===== src/rtl/instr_encoder_loader.sv =====
// instr_encoder_loader: packs decoded fields into 16-bit instruction words and writes them to consecutive memory addresses.
// Optional HALT_WORD append after the final instruction is enabled by defining ENC_HALT_APPEND_EN.
module instr_encoder_loader #(
    parameter int          ADDR_W    = 8,
    parameter logic [15:0] HALT_WORD = 16'hE000
) (
    input  logic              clk,
    input  logic              reset,
    input  logic              enc_valid,
    output logic              enc_ready,
    input  logic              enc_last,
    input  logic [2:0]        opcode,
    input  logic [1:0]        op,
    input  logic [2:0]        Rn,
    input  logic [2:0]        Rd,
    input  logic [2:0]        Rm,
    input  logic [1:0]        shift,
    input  logic [15:0]       imm,
    input  logic              clear,
    output logic              mem_write,
    output logic [ADDR_W-1:0] mem_addr,
    output logic [15:0]       mem_wdata,
    output logic [ADDR_W:0]   count,
    output logic              full,
    output logic              done,
    output logic              err_imm
);
`ifdef ENC_HALT_APPEND_EN
    typedef enum logic [2:0] {IDLE, WRITE, HALT, DONE, FULL} state_t;
`else
    typedef enum logic [2:0] {IDLE, WRITE, DONE, FULL} state_t;
`endif
    localparam logic [ADDR_W-1:0] LAST_ADDR = '1;
    state_t            state;
    logic [ADDR_W-1:0] addr;
    logic              last_flag;
    logic              is_mov, is_mem, legal;
    logic [15:0]       word;

    assign is_mov = opcode == 3'b110 && op == 2'b10;
    assign is_mem = opcode == 3'b011 || opcode == 3'b100;
    // immediates must survive sign-extension from their field width
    assign legal = is_mov ? (&imm[15:7] | ~|imm[15:7]) :
                   is_mem ? (&imm[15:4] | ~|imm[15:4]) : 1'b1;
    assign word = is_mov ? {opcode, op, Rn, imm[7:0]} :
                  is_mem ? {opcode, op, Rn, Rd, imm[4:0]} :
                  opcode == HALT_WORD[15:13] ? {opcode, op, 11'b0} :
                  {opcode, op, Rn, Rd, shift, Rm};
    assign enc_ready = state == IDLE && !full && !done && !clear;

    always_ff @(posedge clk) begin
        if (!reset) begin
            state     <= IDLE;
            mem_write <= 1'b0;
            mem_addr  <= '0;
            mem_wdata <= '0;
            count     <= '0;
            full      <= 1'b0;
            done      <= 1'b0;
            err_imm   <= 1'b0;
            addr      <= '0;
            last_flag <= 1'b0;
        end else if (clear) begin
            state     <= IDLE;
            mem_write <= 1'b0;
            count     <= '0;
            full      <= 1'b0;
            done      <= 1'b0;
            err_imm   <= 1'b0;
            addr      <= '0;
        end else begin
            mem_write <= 1'b0;
            err_imm   <= 1'b0;
            case (state)
                IDLE: if (enc_valid && enc_ready) begin
                    if (legal) begin
                        state     <= WRITE;
                        mem_write <= 1'b1;
                        mem_addr  <= addr;
                        mem_wdata <= word;
                        last_flag <= enc_last;
                    end else begin
                        err_imm <= 1'b1;
                    end
                end
                WRITE: begin
                    addr  <= addr + 1'b1;
                    count <= count + 1'b1;
                    if (addr == LAST_ADDR) full <= 1'b1;
                    if (last_flag) begin
`ifdef ENC_HALT_APPEND_EN
                        if (addr != LAST_ADDR && mem_wdata[15:13] != HALT_WORD[15:13]) begin
                            state     <= HALT;
                            mem_write <= 1'b1;
                            mem_addr  <= addr + 1'b1;
                            mem_wdata <= HALT_WORD;
                        end else begin
                            state <= DONE;
                            done  <= 1'b1;
                        end
`else
                        state <= DONE;
                        done  <= 1'b1;
`endif
                    end else begin
                        state <= addr == LAST_ADDR ? FULL : IDLE;
                    end
                end
`ifdef ENC_HALT_APPEND_EN
                HALT: begin
                    addr  <= addr + 1'b1;
                    count <= count + 1'b1;
                    if (addr == LAST_ADDR) full <= 1'b1;
                    state <= DONE;
                    done  <= 1'b1;
                end
`endif
                default: ;
            endcase
        end
    end
endmodule


===== config.mk =====
export PLATFORM = asap7
export DESIGN_NAME = instr_encoder_loader
export DESIGN_NICKNAME = d
export VERILOG_FILES = /design/src/rtl/instr_encoder_loader.sv
export SDC_FILE = /design/constraint.sdc
export NUM_CORES = 1
export LEC_CHECK = 0
export CAP_MARGIN = 20
export CORE_ASPECT_RATIO = 1.4
export CORE_MARGIN = 0.5
export CORE_UTILIZATION = 60
export CORNER = TC
export DETAILED_ROUTE_END_ITERATION = 8
export DONT_BUFFER_PORTS = 1
export GPL_TIMING_DRIVEN = 0
export PLACE_DENSITY = 0.9
export SLEW_MARGIN = 5
export SYNTH_ARGS = -nofsm -noshare
export SYNTH_HDL_FRONTEND = slang
export SYNTH_SLANG_ARGS = --single-unit

===== constraint.sdc =====
# times in ps, capacitances in fF
create_clock -name clk -period 480 [get_ports clk]
set_input_delay 48 -clock clk [delete_from_list [all_inputs] [get_ports clk]]
set_output_delay 48 -clock clk [all_outputs]
set_load 5 [all_outputs]

===== asap7_excerpts/config.mk =====
# Some lines of asap7/config.mk
# A value set with ?= is a default, which the design's own settings replace.
export DONT_USE_CELLS          = *x1p*_ASAP7* *xp*_ASAP7*
export DONT_USE_CELLS          += SDF* ICG*
export IO_PLACER_H             ?= M4
export IO_PLACER_V             ?= M5
export MIN_ROUTING_LAYER       ?= M2
export MIN_CLK_ROUTING_LAYER   ?= M4
export MAX_ROUTING_LAYER       ?= M7

===== asap7_excerpts/tech.lef =====
# Some lines of asap7/lef/asap7_tech_1x_201209.lef
LAYER M2
  TYPE ROUTING ;
  DIRECTION HORIZONTAL ;
  WIDTH 0.018 ;
  PITCH 0.045 0.036 ;
END M2
LAYER M3
  TYPE ROUTING ;
  DIRECTION VERTICAL ;
  PITCH 0.036 ;
  WIDTH 0.018 ;
END M3
LAYER M4
  TYPE ROUTING ;
  DIRECTION HORIZONTAL ;
  PITCH 0.048 ;
  WIDTH 0.024 ;
END M4
LAYER M5
  TYPE ROUTING ;
  DIRECTION VERTICAL ;
  PITCH 0.048 ;
  WIDTH 0.024 ;
END M5
LAYER M6
  TYPE ROUTING ;
  DIRECTION HORIZONTAL ;
  PITCH 0.064 ;
  WIDTH 0.032 ;
END M6
LAYER M7
  TYPE ROUTING ;
  DIRECTION VERTICAL ;
  PITCH 0.064 ;
  WIDTH 0.032 ;
  TYPE ROUTING ;
  DIRECTION VERTICAL ;
END M7
# Some lines of asap7/lef/asap7sc7p5t_28_R_1x_220121a.lef
SITE asap7sc7p5t
  CLASS CORE ;
  SIZE 0.054 BY 0.270 ;
END asap7sc7p5t

===== asap7_excerpts/setRC.tcl =====
# Some lines of asap7/setRC.tcl
# Resistance in kohm and capacitance in fF, per um of wire. Final timing uses extracted values instead.
set_layer_rc -layer M2 -resistance 4.62311E-02 -capacitance 1.84542E-01
set_layer_rc -layer M3 -resistance 3.63251E-02 -capacitance 1.53955E-01
set_layer_rc -layer M4 -resistance 2.03083E-02 -capacitance 1.89434E-01
set_layer_rc -layer M5 -resistance 1.93005E-02 -capacitance 1.71593E-01
set_layer_rc -layer M6 -resistance 1.18619E-02 -capacitance 1.76146E-01
set_layer_rc -layer M7 -resistance 1.25311E-02 -capacitance 1.47030E-01
set_wire_rc -signal -resistance 3.23151E-02 -capacitance 1.73323E-01
set_wire_rc -clock -resistance 5.13971E-02 -capacitance 1.44549E-01

===== asap7_excerpts/cells.lib =====
/* Excerpt of the cell library that the flow read, with its values unchanged. Cells: for some kinds
   of gate, the type with the most total area after synthesis. It also covers part of the worst
   setup path after synthesis. Some of that path's arcs have their delay table, with only the index
   points near the path's slews and loads. The other tables are samples, cut to their first index
   points. Units and nominal conditions, the same in each file, are given once. Everything else is
   left out. */
/* asap7/lib/NLDM/asap7sc7p5t_AO_RVT_TT_nldm_211120.lib.gz */
library (asap7sc7p5t_AO_RVT_TT_nldm_211120) {
  delay_model : table_lookup;
  capacitive_load_unit (1,ff);
  leakage_power_unit : "1pW";
  time_unit : "1ps";
  voltage_unit : "1V";
  nom_temperature : 25;
  nom_voltage : 0.7;
  operating_conditions (PVT_0P7V_25C) {
    process : 1;
    temperature : 25;
    voltage : 0.7;
  }
  lu_table_template (delay_template_7x7_x1) {
    variable_1 : input_net_transition;
    variable_2 : total_output_net_capacitance;
  }
  cell (AOI211x1_ASAP7_75t_R) {
    area : 0.17496;
    pin (Y) {
      direction : output;
      function : "(!A1 * !B * !C) + (!A2 * !B * !C)";
      timing () {
        related_pin : "A1";
        timing_sense : negative_unate;
        timing_type : combinational;
        cell_rise (delay_template_7x7_x1) {
          index_1 ("10, 20, 40");
          index_2 ("1.44, 2.88, 5.76");
          values ( \
            "18.7957, 27.1566, 43.804", \
            "21.014, 29.3844, 46.0404", \
            "24.6041, 33.4553, 50.1525" \
          );
        }
      }
    }
    pin (A1) {
      direction : input;
      capacitance : 0.821352;
    }
    pin (A2) {
      direction : input;
      capacitance : 0.905058;
    }
    pin (B) {
      direction : input;
      capacitance : 0.880672;
    }
    pin (C) {
      direction : input;
      capacitance : 0.96419;
    }
  }
}
/* asap7/lib/NLDM/asap7sc7p5t_INVBUF_RVT_TT_nldm_220122.lib.gz */
library (asap7sc7p5t_INVBUF_RVT_TT_nldm_211120) {
  lu_table_template (delay_template_7x7_x1) {
    variable_1 : input_net_transition;
    variable_2 : total_output_net_capacitance;
  }
  cell (BUFx6f_ASAP7_75t_R) {
    area : 0.1458;
    pin (Y) {
      direction : output;
      function : "A";
      timing () {
        related_pin : "A";
        timing_sense : positive_unate;
        timing_type : combinational;
        cell_rise (delay_template_7x7_x1) {
          index_1 ("80, 160");
          index_2 ("2.88, 5.76, 11.52");
          values ( \
            "31.5073, 34.1041, 38.4662", \
            "40.4254, 43.3018, 47.886" \
          );
        }
      }
    }
    pin (A) {
      direction : input;
      capacitance : 1.20287;
    }
  }
  cell (INVx1_ASAP7_75t_R) {
    area : 0.04374;
    leakage_power () {
      value : 51.1588;
    }
    pin (Y) {
      direction : output;
      function : "!A";
    }
    pin (A) {
      direction : input;
      capacitance : 0.619928;
    }
  }
}
/* asap7/lib/NLDM/asap7sc7p5t_SEQ_RVT_TT_nldm_220123.lib */
library (asap7sc7p5t_SEQ_RVT_TT_nldm_220123) {
  power_lut_template (passive_power_template_7x1) {
    variable_1 : input_transition_time;
  }
  cell (DFFHQNx1_ASAP7_75t_R) {
    area : 0.2916;
    leakage_power () {
      value : 229.737;
    }
    pin (QN) {
      direction : output;
      function : "IQN";
    }
    pin (CLK) {
      direction : input;
      capacitance : 0.474736;
      internal_power () {
        when : "(!D * !QN)";
        fall_power (passive_power_template_7x1) {
          index_1 ("5, 10");
          values ( \
            "0.573837, 0.570405" \
          );
        }
      }
    }
    pin (D) {
      direction : input;
      capacitance : 0.558822;
    }
    ff (IQN,IQNN) {
      clocked_on : "CLK";
      next_state : "!D";
    }
  }
}
/* asap7/lib/NLDM/asap7sc7p5t_SIMPLE_RVT_TT_nldm_211120.lib.gz */
library (asap7sc7p5t_SIMPLE_RVT_TT_nldm_211120) {
  lu_table_template (delay_template_7x7_x1) {
    variable_1 : input_net_transition;
    variable_2 : total_output_net_capacitance;
  }
  power_lut_template (power_template_7x7_x1) {
    variable_1 : input_transition_time;
    variable_2 : total_output_net_capacitance;
  }
  cell (AND3x1_ASAP7_75t_R) {
    area : 0.08748;
    leakage_power () {
      value : 100.76;
    }
    pin (Y) {
      direction : output;
      function : "(A * B * C)";
      timing () {
        related_pin : "B";
        timing_sense : positive_unate;
        timing_type : combinational;
        cell_rise (delay_template_7x7_x1) {
          index_1 ("5, 10, 20");
          index_2 ("0.72, 1.44");
          values ( \
            "22.9573, 26.7061", \
            "24.1001, 27.8392", \
            "26.3619, 30.0796" \
          );
        }
      }
      internal_power () {
        related_pin : "C";
        rise_power (power_template_7x7_x1) {
          index_1 ("5, 10");
          index_2 ("0.72, 1.44");
          values ( \
            "0.0961498, 0.100344", \
            "0.092988, 0.09699" \
          );
        }
      }
    }
    pin (A) {
      direction : input;
      capacitance : 0.589755;
    }
    pin (B) {
      direction : input;
      capacitance : 0.553015;
    }
    pin (C) {
      direction : input;
      capacitance : 0.55229;
    }
  }
  cell (OR2x2_ASAP7_75t_R) {
    area : 0.08748;
    pin (Y) {
      direction : output;
      function : "(A) + (B)";
      timing () {
        related_pin : "A";
        timing_sense : positive_unate;
        timing_type : combinational;
        cell_rise (delay_template_7x7_x1) {
          index_1 ("10, 20");
          index_2 ("1.44, 2.88");
          values ( \
            "20.4722, 23.8963", \
            "23.8738, 27.2537" \
          );
        }
      }
    }
    pin (A) {
      direction : input;
      capacitance : 0.506717;
    }
    pin (B) {
      direction : input;
      capacitance : 0.520764;
    }
  }
  cell (OR4x1_ASAP7_75t_R) {
    area : 0.10206;
    pin (Y) {
      direction : output;
      function : "(A) + (B) + (C) + (D)";
      timing () {
        related_pin : "C";
        timing_sense : positive_unate;
        timing_type : combinational;
        cell_fall (delay_template_7x7_x1) {
          index_1 ("5, 10, 20");
          index_2 ("0.72, 1.44");
          values ( \
            "35.9731, 40.037", \
            "37.0221, 41.0928", \
            "39.0437, 43.1296" \
          );
        }
      }
      timing () {
        related_pin : "D";
        timing_sense : positive_unate;
        timing_type : combinational;
        cell_fall (delay_template_7x7_x1) {
          index_1 ("5, 10, 20");
          index_2 ("0.72, 1.44, 2.88");
          values ( \
            "36.674, 40.7448, 47.3437", \
            "37.6846, 41.7428, 48.3407", \
            "39.549, 43.6281, 50.2253" \
          );
        }
      }
    }
    pin (A) {
      direction : input;
      capacitance : 0.596175;
    }
    pin (B) {
      direction : input;
      capacitance : 0.551855;
    }
    pin (C) {
      direction : input;
      capacitance : 0.547777;
    }
    pin (D) {
      direction : input;
      capacitance : 0.567232;
    }
  }
}

The excerpt's cells in the synthesized netlist
- instances and area (cell type ; count ; total area (um^2)):
    DFFHQNx1 ; 48 ; 13.997
    AND3x1 ; 52 ; 4.549
    INVx1 ; 48 ; 2.100
    OR2x2 ; 14 ; 1.225
    OR4x1 ; 7 ; 0.714
    AOI211x1 ; 1 ; 0.175
    BUFx6f ; 1 ; 0.146
    types not in the excerpt (19) ; 112 ; 10.775
    all cells ; 283 ; 33.680

Slew, load and delay along the worst setup path after synthesis
OpenSTA, ideal clock, no wires.
- path kind: input to register
- arrival at the input port: 48.0 ps
- arc by arc (cell type ; timing arc ; edge in and out ; input transition (ps) ; fanout ; load capacitance (fF) ; arc delay (ps)):
    OR4x1 ; D->Y ; fall->fall ; 0.0 ; 1 ; 0.55 ; 34.7
    OR4x1 ; C->Y ; fall->fall ; 12.8 ; 2 ; 1.16 ; 40.1
    OR4x1 ; D->Y ; fall->fall ; 17.2 ; 3 ; 2.27 ; 46.9
    AOI211x1 ; A1->Y ; fall->rise ; 24.7 ; 9 ; 5.70 ; 46.7
    BUFx6f ; A->Y ; rise->rise ; 81.4 ; 10 ; 5.43 ; 34.0
    AND3x1 ; B->Y ; rise->rise ; 14.7 ; 1 ; 0.50 ; 24.0
    OR2x2 ; A->Y ; rise->rise ; 11.0 ; 1 ; 0.56 ; 18.7
- data arrival time: 293.0 ps
- data required time: 464.5 ps
- slack: 171.4 ps

==> out/metrics.csv <==
stage,metric,value,unit
synth,Compound-Gate Fraction of Synth Area,0.0870,
power_and_ir_drop,Comb power frac,0.125,
route,final WL,556,um
outcome,run status,"complete, no violations",
global_route,gr ovfl total,0,
synth,warnings from Yosys,1,
global_route,number of global-route vias before repair,2313,
clock_network,CTS Buffer Depth,2,
floorplanning,I/O Pins,75,
route,routed wl M3,281,um
synth,Post-synth ARST share,0,
power_and_ir_drop,Leak,0.0319,uW
synth,simple-gate portion of the synthesized area,0.381,
synth,Adder-Cell Fraction of Synth Area,0,
sta,max-slew violation count,0,
clock_network,post-CTS setup buffer count,0,
sta,min Tclk post-route,313,ps
clock_network,worst skew pair latency,56,ps
sta,final hold slack,1.59,ps
sta,Rel. slew slack,0.708,
power_and_ir_drop,Pint,150,uW
clock_network,number of gates resized after cts,0,
route,DR vias/cell,6.43,
floorplanning,Initial Util,0.622,
worst_setup_path,Reg2Reg Setup Slack,167,ps
route,drt wl/cell,1.55,um
route,Routed Antenna Nets,0,
worst_setup_path,CP arrival,358,ps
floorplanning,Chip Height,9.87,um
sta,Final Hold Vio Count,0,
route,Via Count,2301,
cells_and_area,register area,14.0,um^2
synth,"Top FF cell, synth",DFFHQNx1,
clock_network,CTS Sinks,48,
cells_and_area,area delta synth->final,8.18,%
sta,RSZ-0062 raised after global routing,false,
clock_network,Hold Buf Count CTS,2,
power_and_ir_drop,Net Sw Frac,0.260,
clock_network,clock-pin transition on the worst setup and hold timing paths,42,ps
worst_setup_path,crit-path max FO,10,
route,initial DRC count,42,
power_and_ir_drop,Pwr Density,5550,mW/mm^2
worst_hold_path,WHS Path Cells,2,
route,remaining routing DRC violations,0,
sta,Least-Margin Pin Slew,93.5,ps
placed_design,global placer's final weighted congestion,0.576,
worst_setup_path,Setup crit end kind,register,
route,wire length on M2,185,um
power_and_ir_drop,sequential power share,0.600,
cells_and_area,area of the multi-input gates,16.6,um^2
synth,xor/xnor share of the synthesized area,0.0238,
global_route,gr usage total,0.0982,
synth,sequential share of the synthesized area,0.416,
clock_network,CTS Buf Count,5,
route,M4 Wirelength,62,um
placed_design,Port Buffer Count,0,
floorplanning,chip width,7.33,um
synth,Netlist cell types,26,
power_and_ir_drop,Worst VDD drop,1.28,mV
cells_and_area,fillcell total,279,
synth,Synth Register Bits,48,
clock_network,CTS tree,built,
worst_hold_path,WHS Endpoint,mem_wdata[9],
synth,Synth Net Count,320,
worst_hold_path,Hold Path Class,input pin to register,
synth,Post-Syn Area,33.7,um^2
synth,Post-Syn Area per Cell,0.119,um^2
sta,Finish-stage setup viols,0,
sta,Peak Freq,3190,MHz
worst_setup_path,r2r endpoint,mem_wdata[7],
sta,clk_skew,5.15,ps
route,DRT Pass-1 Iters,4,
clock_network,H-tree Lvls,2,
synth,Mapped Cells,283,
worst_setup_path,Setup CP Type,register to register,
worst_hold_path,hold path start,Rn[1],
worst_setup_path,CP Data Required Time,524,ps
global_route,global-route wire length before repair,908,um
clock_network,Root Driver,BUFx2,
floorplanning,core area,54.1,um^2
power_and_ir_drop,Clock power frac,0.275,
worst_setup_path,Reg2Reg Depth,6,
power_and_ir_drop,sw power,52.6,uW
floorplanning,row count,32,
cells_and_area,share of cells above drive strength 1,0.224,
global_route,largest net degree at the start of global routing,15,
sta,setup TNS,0,ps
cells_and_area,n_diodes,0,
run,Max-cap violations,0,
cells_and_area,Layout Nets,330,
sta,Tcrit/Tclk final,0.653,
placed_design,Detailed Place HPWL,444,um
synth,largest family of logic cells by synthesized area,simple AND/OR/NAND/NOR gates,
worst_setup_path,Crit Reg-Reg Startpoint,state[1],
floorplanning,Die ar.,72.3,um^2
worst_setup_path,Startpoint Class,register,
-- power groups by stage --
stage | sequential (uW) | clock, uW | combinational (uW)
floorplan | 127 | 0 | 22.8
global placement | 127 | 0 | 24.8
detailed placement | 127 | 0 | 25.1
CTS | 121 | 55.8 | 25.3
global route | 121 | 59.0 | 26.5
finish | 121 | 55.7 | 25.3
-- Yosys cell counts (2+ instances only) --
cell      number  area, um^2
AND2x2        12        1.05
AND3x1        52        4.55
AND5x1         4       0.467
AO21x1        13        1.14
BUFx2          7       0.510
BUFx3          4       0.350
DFFHQNx1      48        14.0
INVx1         48        2.10
NAND2x1       22        1.92
OA21x2         9       0.919
OAI21x1        2       0.233
OR2x2         14        1.22
OR3x1         24        2.10
OR4x1          7       0.714
OR5x1          3       0.350
XNOR2x2        2       0.321
XOR2x2         3       0.481
-- cell usage in the layout (no fill, tap or decap) --
cell      netlist  layout
NAND3x1         1       1
AND4x2          1       1
AO21x1         13      13
AOI21x1         1       1
INVx3           0       1
AND2x2         12      12
BUFx2           7      15
XOR2x2          3       3
AND5x1          4       4
NOR2x1          1       1
AOI211x1        1       1
OR3x1          24      24
OA211x2         1       1
OR2x2          14      14
OR5x1           3       3
OR4x1           7       7
INVx1          48      48
BUFx6f          1       1
AO211x2         1       1
NAND2x1        22      22
BUFx4f          0       2
BUFx3           4       4
OAI21x1         2       2
OA21x2          9       9
DFFHQNx1       48      48
AND3x1         52      52
AND4x1          1       1
XNOR2x2         2       2
-- metrics by stage --
step / power [uW] / worst slack [ps] / instances / util / instance area (um^2)
floorplan: 150 / 171 / 283 / - / 33.7
global placement: 152 / 161 / 347 / 0.657 / 35.5
detailed placement: 152 / 159 / 347 / 0.657 / 35.5
CTS: 202 / 167 / 357 / 0.672 / 36.4
global route: 207 / 157 / 358 / 0.673 / 36.4
finish: 202 / 167 / 358 / 0.673 / 36.4
-- metal layers --
metal | vias to the layer above | global-route usage | share of wire
M7 | - | 0 | 0
M6 | 0 | 0 | 0
M5 | 0 | 0.0380 | 0.047
M4 | 36 | 0.0404 | 0.11
M3 | 149 | 0.209 | 0.51
M2 | 1161 | 0.190 | 0.33
M1 | 955 | - | -
-- worst max-delay path by stage --
stage,start,endpoint,slack (ps),depth (start not counted)
6_report,state[1],mem_wdata[7],167,6
5_1_grt,state[1],mem_wdata[7],157,6
4_1_cts,state[1],mem_wdata[7],167,6
3_5_place_dp,imm[8],mem_wdata[6],159,7
3_3_place_gp,imm[8],mem_wdata[6],161,7
2_1_floorplan,imm[8],mem_wdata[6],171,7
-- worst max-delay path, stage by stage (launching register included) --
cell,delay [ps]
DFFHQNx1,72
AND5x1,70
NAND2x1,25
AOI211x1,53
BUFx6f,36
AND3x1,25
OR2x2,19
-- logic make-up after synthesis --
kind of cell | Yosys count
buffers and inverters | 60
DFF | 48
xor gates and xnor gates | 5
and+or+nand+nor | 142
AOI/OAI and AO/OA | 28
-- flip-flops by register name, summed over array words and instances (netlist names), 2 cells and up --
signal,count
mem_addr,8
count,9
mem_wdata,16
state,2
addr,8
-- final cells by class --
type,count,area share
buffer,12,0.0276
clock buffer,7,0.0164
clock inverter,1,0.00200
inverter,48,0.0576
multi-input combinational,175,0.455
sequential,48,0.384
tap,64,0.0512
timing repair buffer,3,0.00600
No activity file was read; power rests on OpenSTA's default activity.
